**src/rtl/maze_path_stack.sv**
```systemverilog
// Location stack for the maze-solver path: push/pop/replace from the search
// controller, plus a non-destructive bottom-to-top replay over valid/ready.
module maze_path_stack #(
  parameter int unsigned DEPTH = 256,
  parameter int unsigned LOC_W = 8
) (
  input  logic             clk,
  input  logic             rst,
  input  logic             clear,
  input  logic             push,
  input  logic             pop,
  input  logic [LOC_W-1:0] loc_in,
  output logic [LOC_W-1:0] top,
  output logic             empty,
  output logic             full,
  output logic             overflow,
  input  logic             dump_start,
  output logic             dump_busy,
  output logic             path_valid,
  input  logic             path_ready,
  output logic [LOC_W-1:0] path_loc,
  output logic             path_last,
  output logic             dump_done
);

  localparam int unsigned AW   = (DEPTH > 1) ? $clog2(DEPTH) : 1;
  localparam int unsigned SP_W = AW + 1;

  typedef enum logic [1:0] {
    IDLE = 2'd0,
    DUMP = 2'd1,
    FIN  = 2'd2
  } state_t;

  state_t state_q, state_d;

  logic [LOC_W-1:0] mem [DEPTH];
  logic [SP_W-1:0]  sp;
  logic [SP_W-1:0]  sp_m1;
  logic [AW-1:0]    idx;
  logic             accept;

  assign sp_m1 = sp - SP_W'(1);
  assign empty = (sp == '0);
  assign full  = (sp == SP_W'(DEPTH));
  assign top   = empty ? '0 : mem[sp_m1[AW-1:0]];

  always_comb begin
    state_d    = state_q;
    path_valid = 1'b0;
    path_loc   = '0;
    path_last  = 1'b0;
    dump_busy  = 1'b0;
    dump_done  = 1'b0;
    accept     = 1'b0;
    case (state_q)
      IDLE: begin
        if (dump_start) state_d = empty ? FIN : DUMP;
      end
      DUMP: begin
        path_valid = 1'b1;
        dump_busy  = 1'b1;
        path_loc   = mem[idx];
        path_last  = (idx == sp_m1[AW-1:0]);
        accept     = path_ready;
        if (path_ready && path_last) state_d = FIN;
      end
      FIN: begin
        dump_busy = 1'b1;
        dump_done = 1'b1;
        state_d   = IDLE;
      end
      default: state_d = IDLE;
    endcase
  end

  always_ff @(posedge clk or posedge rst) begin
    if (rst)        state_q <= IDLE;
    else if (clear) state_q <= IDLE;
    else            state_q <= state_d;
  end

  always_ff @(posedge clk or posedge rst) begin
    if (rst) begin
      sp       <= '0;
      idx      <= '0;
      overflow <= 1'b0;
    end else if (clear) begin
      sp       <= '0;
      overflow <= 1'b0;
    end else if (state_q == IDLE) begin
      if (dump_start && !empty) idx <= '0;
      // push+pop on an empty stack degrades to a plain push
      if (push && pop && !empty) begin
        sp <= sp;
      end else if (push) begin
        if (full) overflow <= 1'b1;
        else      sp <= sp + SP_W'(1);
      end else if (pop && !empty) begin
        sp <= sp_m1;
      end
    end else if (state_q == DUMP) begin
      if (accept && !path_last) idx <= idx + AW'(1);
    end
  end

  // Storage has no reset; empty masks stale contents on top.
  always_ff @(posedge clk) begin
    if (!clear && state_q == IDLE && push) begin
      if (pop && !empty)  mem[sp_m1[AW-1:0]] <= loc_in;
      else if (!full)     mem[sp[AW-1:0]]    <= loc_in;
    end
  end

endmodule
```
**config.mk**
```make
export PLATFORM = ihp-sg13g2
export DESIGN_NAME = maze_path_stack
export DESIGN_NICKNAME = d
export VERILOG_FILES = /design/src/rtl/maze_path_stack.sv
export SDC_FILE = /design/constraint.sdc
export NUM_CORES = 2
export LEC_CHECK = 0
export CAP_MARGIN = 10
export CORE_MARGIN = 22
export CORE_UTILIZATION = 57
export DETAILED_ROUTE_END_ITERATION = 12
export DONT_BUFFER_PORTS = 1
export HOLD_SLACK_MARGIN = 0.1
export PLACE_DENSITY = 0.82
export SYNTH_ARGS = -nofsm -noshare
export SYNTH_HDL_FRONTEND = slang
export SYNTH_SLANG_ARGS = --single-unit
export TNS_END_PERCENT = 10
```
**constraint.sdc**
```tcl
create_clock -name clk -period 2.19 [get_ports clk]
set_clock_uncertainty 0.1 [all_clocks]
set_input_delay 0 -clock clk [delete_from_list [all_inputs] [get_ports clk]]
set_output_delay 0 -clock clk [all_outputs]
set_load 0.005 [all_outputs]
```
==> results.md <==
* Status: finished with violations
* Failing checks: negative hold slack, max-fanout violations, negative setup slack
* Via density at 7.74
* Number of H-tree levels at 6
* Slew headroom at 0.632
* First-pass GRT wire length at 868000 um
* Cell Count Post-Placement at 11600
* Ranking of synthesized cells by area: dfrbpq_1 (48%), mux2_1 (20%), mux4_1 (16%)
* Final Max Slew Viols at 0
* Routability Congestion at 0.653
* Final min period at 3310 ps
* Longest Clk Path Bufs at 4
* Setup ws final at -1120 ps
* # rows at 161
* Hold Crit Start: loc_in[5]
* # DRC at 0
* Remaining global-route overflow at 0
* Layout Nets at 12200
* Top-area cell type share of the netlist area at 0.476
* Syn Area/Cell at 24.1 um^2
* Layout fillers at 13800
* Vias after detailed routing at 94400
* Detailed Place HPWL at 459000 um
* Period utilization at 1.51
* Worst VDD drop at 0.0382 V
* Pint at 107000 uW
* Reg2Reg Capture Point: mem[166][5]$_DFFE_PP_
* Leading area contributor after synthesis: dfrbpq_1
* Syn Inst Count at 8813
* Register area share after synthesis at 0.476
* Antenna violations before repair at 6
* PortBufs at 0
* Vias in the first global route at 89500
* Final WL at 652000 um
* Ports at 38
* Gate power share at 0.353
* Yosys warning total at 1
* Root buffer cell: buf_16
* Synth cell types at 41
* Flops & latches, synth at 2068
* Final hold vios at 139
* F_max at 0.302 GHz
* Pwr/cell area at 552 mW/mm^2
* Reg-to-reg slack, setup at -800 ps
* Tap cells at 0
* Die H at 655 um
* DR pass1 iterations at 6
* GR Util Metal2 at 0.407
* Iter 0 DRT Violations at 11300
* Largest net degree at the start of global routing at 257
* Initial core utilization at 0.572
* WP data arrival at 3210 ps
* WL/cell at 53.4 um
* Hold Crit Depth at 1
* Switching Fraction at 0.265
* Core area at 0.372 mm^2
* Power share of the clock group at 0.245
* Ys flop type: dfrbpq_1
* Worst Setup Start Kind: flop
* Endpoints failing setup at 2084
* Critical Path Start: sp[3]$_DFFE_PP0P_
* Max-fanout violation count at 16
* Critical path class: reg2out
* Layout area overhead at 23.6%
* P_sw at 38400 uW
* Finished Layout Cells at 12200
* GRT Overall Usage at 0.184
* Skew-Pair Late Insertion Delay at 480 ps
* CP endpoint kind: output port
* Final hold slack at -266 ps
* CTS tree: built
* GRT Metal4 Usage at 0.0481
* Maxcap violations at 0
* DIE AREA at 0.429 mm^2
* Crit path max fanout at 8
* Unrepaired setup endpoints after global routing: true
* Min-delay worst type: in2reg
* Syn Std Cell Area at 0.213 mm^2
* Clk pin slew, worst setup/hold paths at 30 ps
* Metal3 Track Usage GR at 0.287
* Hold EP: mem[157][5]$_DFFE_PP_
* Worst-Margin Slew at 923 ps
* Die W at 655 um
* Leakage at 9.25 uW
* Most crowded layer after global routing: Metal2
* R2R depth at 20
* Sinks on Clock Net at 2068
* Post-DRT Antenna Nets at 0
* Seq pwr share at 0.402
* Layout cell share with drive strength beyond 1 at 0.161
* TritonCTS buffer count at 340
* RR Startpoint: sp[0]$_DFFE_PP0P_
* Critical Path RT at 2090 ps
layout by cell type, fill, tap and decap left out, types with 51 or more instances in the layout:
master	count
a21o_1	51
a21oi_1	223
a221oi_1	149
a22oi_1	181
and2_1	106
buf_1	739
buf_16	458
buf_2	405
buf_4	267
buf_8	548
dfrbpq_1	2061
inv_1	72
mux2_1	2299
mux4_1	893
nand2_1	290
nand2_2	96
nand2b_1	146
nand3_1	110
nor2_1	210
nor2_2	63
nor2b_1	59
o21ai_1	357
tiehi	2048
cell families (layout without fill, tap and decap cells):
group,Yosys count,in the layout,share of synthesized area
mux,3211,3211,0.358
flops,2068,2068,0.476
simple gates,1317,1317,0.0543
buf+inv,1196,2530,0.0611
compound gates,990,990,0.0485
xor+xnor,30,30,0.00205
other cells,1,2057,0.0000341
per-stage QoR:
step / area [um^2] / setup TNS (ps) / total power [uW] / util / setup WS (ps)
finish: 263000 / -1231790 / 145000 / 0.707 / -1120
floorplan: 228000 / 0 / 84400 / - / 4.99
CTS: 260000 / -615250 / 141000 / 0.699 / -1120
detailed placement: 240000 / -415420 / 103000 / 0.646 / -703
global route: 263000 / -1380590 / 147000 / 0.707 / -1280
global placement: 240000 / -439940 / 103000 / 0.646 / -635
timing repair:
item / in CTS / in global routing
pin swaps: 99 / 86
hold buffers: 23 / 26
gates cloned: 0 / 0
setup endpoints to repair: 2076 / 2084
hold endpoints to repair: 1409 / 674
setup buffers: 76 / 85
gates resized for setup: 396 / 158
worst max-delay path by stage:
stage / endpoint / slack (ps) / cells past startpoint
after floorplan: mem[187][4]$_DFFE_PP_ / 5 / 15
after global placement: top[2] / -630 / 14
after detailed placement: top[2] / -700 / 14
after CTS: top[2] / -1120 / 13
after global routing: top[2] / -1280 / 14
final: top[2] / -1120 / 12
layout make-up:
cell class	instances	area, um^2	area share
clock inverter	1	5.44	0.0000207
multi-input combinational	5548	99000	0.377
antenna	9	49.0	0.000186
inverter	76	423	0.00161
timing repair buffer	2103	31300	0.119
sequential	2068	101000	0.385
clock buffer	350	15900	0.0603
tie	2048	14900	0.0565
layer usage:
metal / up-vias / part of all wire / wire length, um
Metal1: 40200 / - / -
Metal2: 45500 / 0.42 / 274000
Metal4: 875 / 0.14 / 89500
Metal3: 7764 / 0.42 / 275000
Metal5: - / 0.020 / 13400
registers in the layout, summed over array words and instances (netlist names):
signal / count
sp: 9
idx: 8
overflow: 1
state_q: 2
mem: 2048
power by group through the flow:
stage	Clock [uW]	Sequential [uW]	Combinational, uW
finish	35600	58200	51200
detailed placement	0	58500	45000
global placement	0	58200	44500
global route	36500	58400	51900
CTS	35100	58100	48000
floorplan	0	57500	26900
worst max-delay path, cell delays in order, from the launching register on:
cell	delay, ps
dfrbpq_1	240
buf_2	160
buf_2	190
buf_1	280
nor2b_1	220
buf_2	200
a22oi_1	100
o21ai_1	80
a22oi_1	190
nand2b_1	120
nand4_1	290
a221oi_1	430
buf_4	230
Yosys cell counts (all sizes together), types with 22 or more instances:
| cell type | instances |
|---|---|
| a21oi | 249 |
| a21o | 54 |
| nand4 | 39 |
| inv | 76 |
| nor4 | 22 |
| buf | 1120 |
| or2 | 37 |
| and2 | 111 |
| nand2 | 386 |
| a221oi | 149 |
| nor2 | 273 |
| a22oi | 181 |
| nor2b | 69 |
| xnor2 | 27 |
| nand3 | 110 |
| o21ai | 357 |
| mux4 | 893 |
| nand2b | 152 |
| mux2 | 2318 |
| dfrbpq | 2068 |
| nor3 | 74 |
No activity file was read; power rests on OpenSTA's default activity.
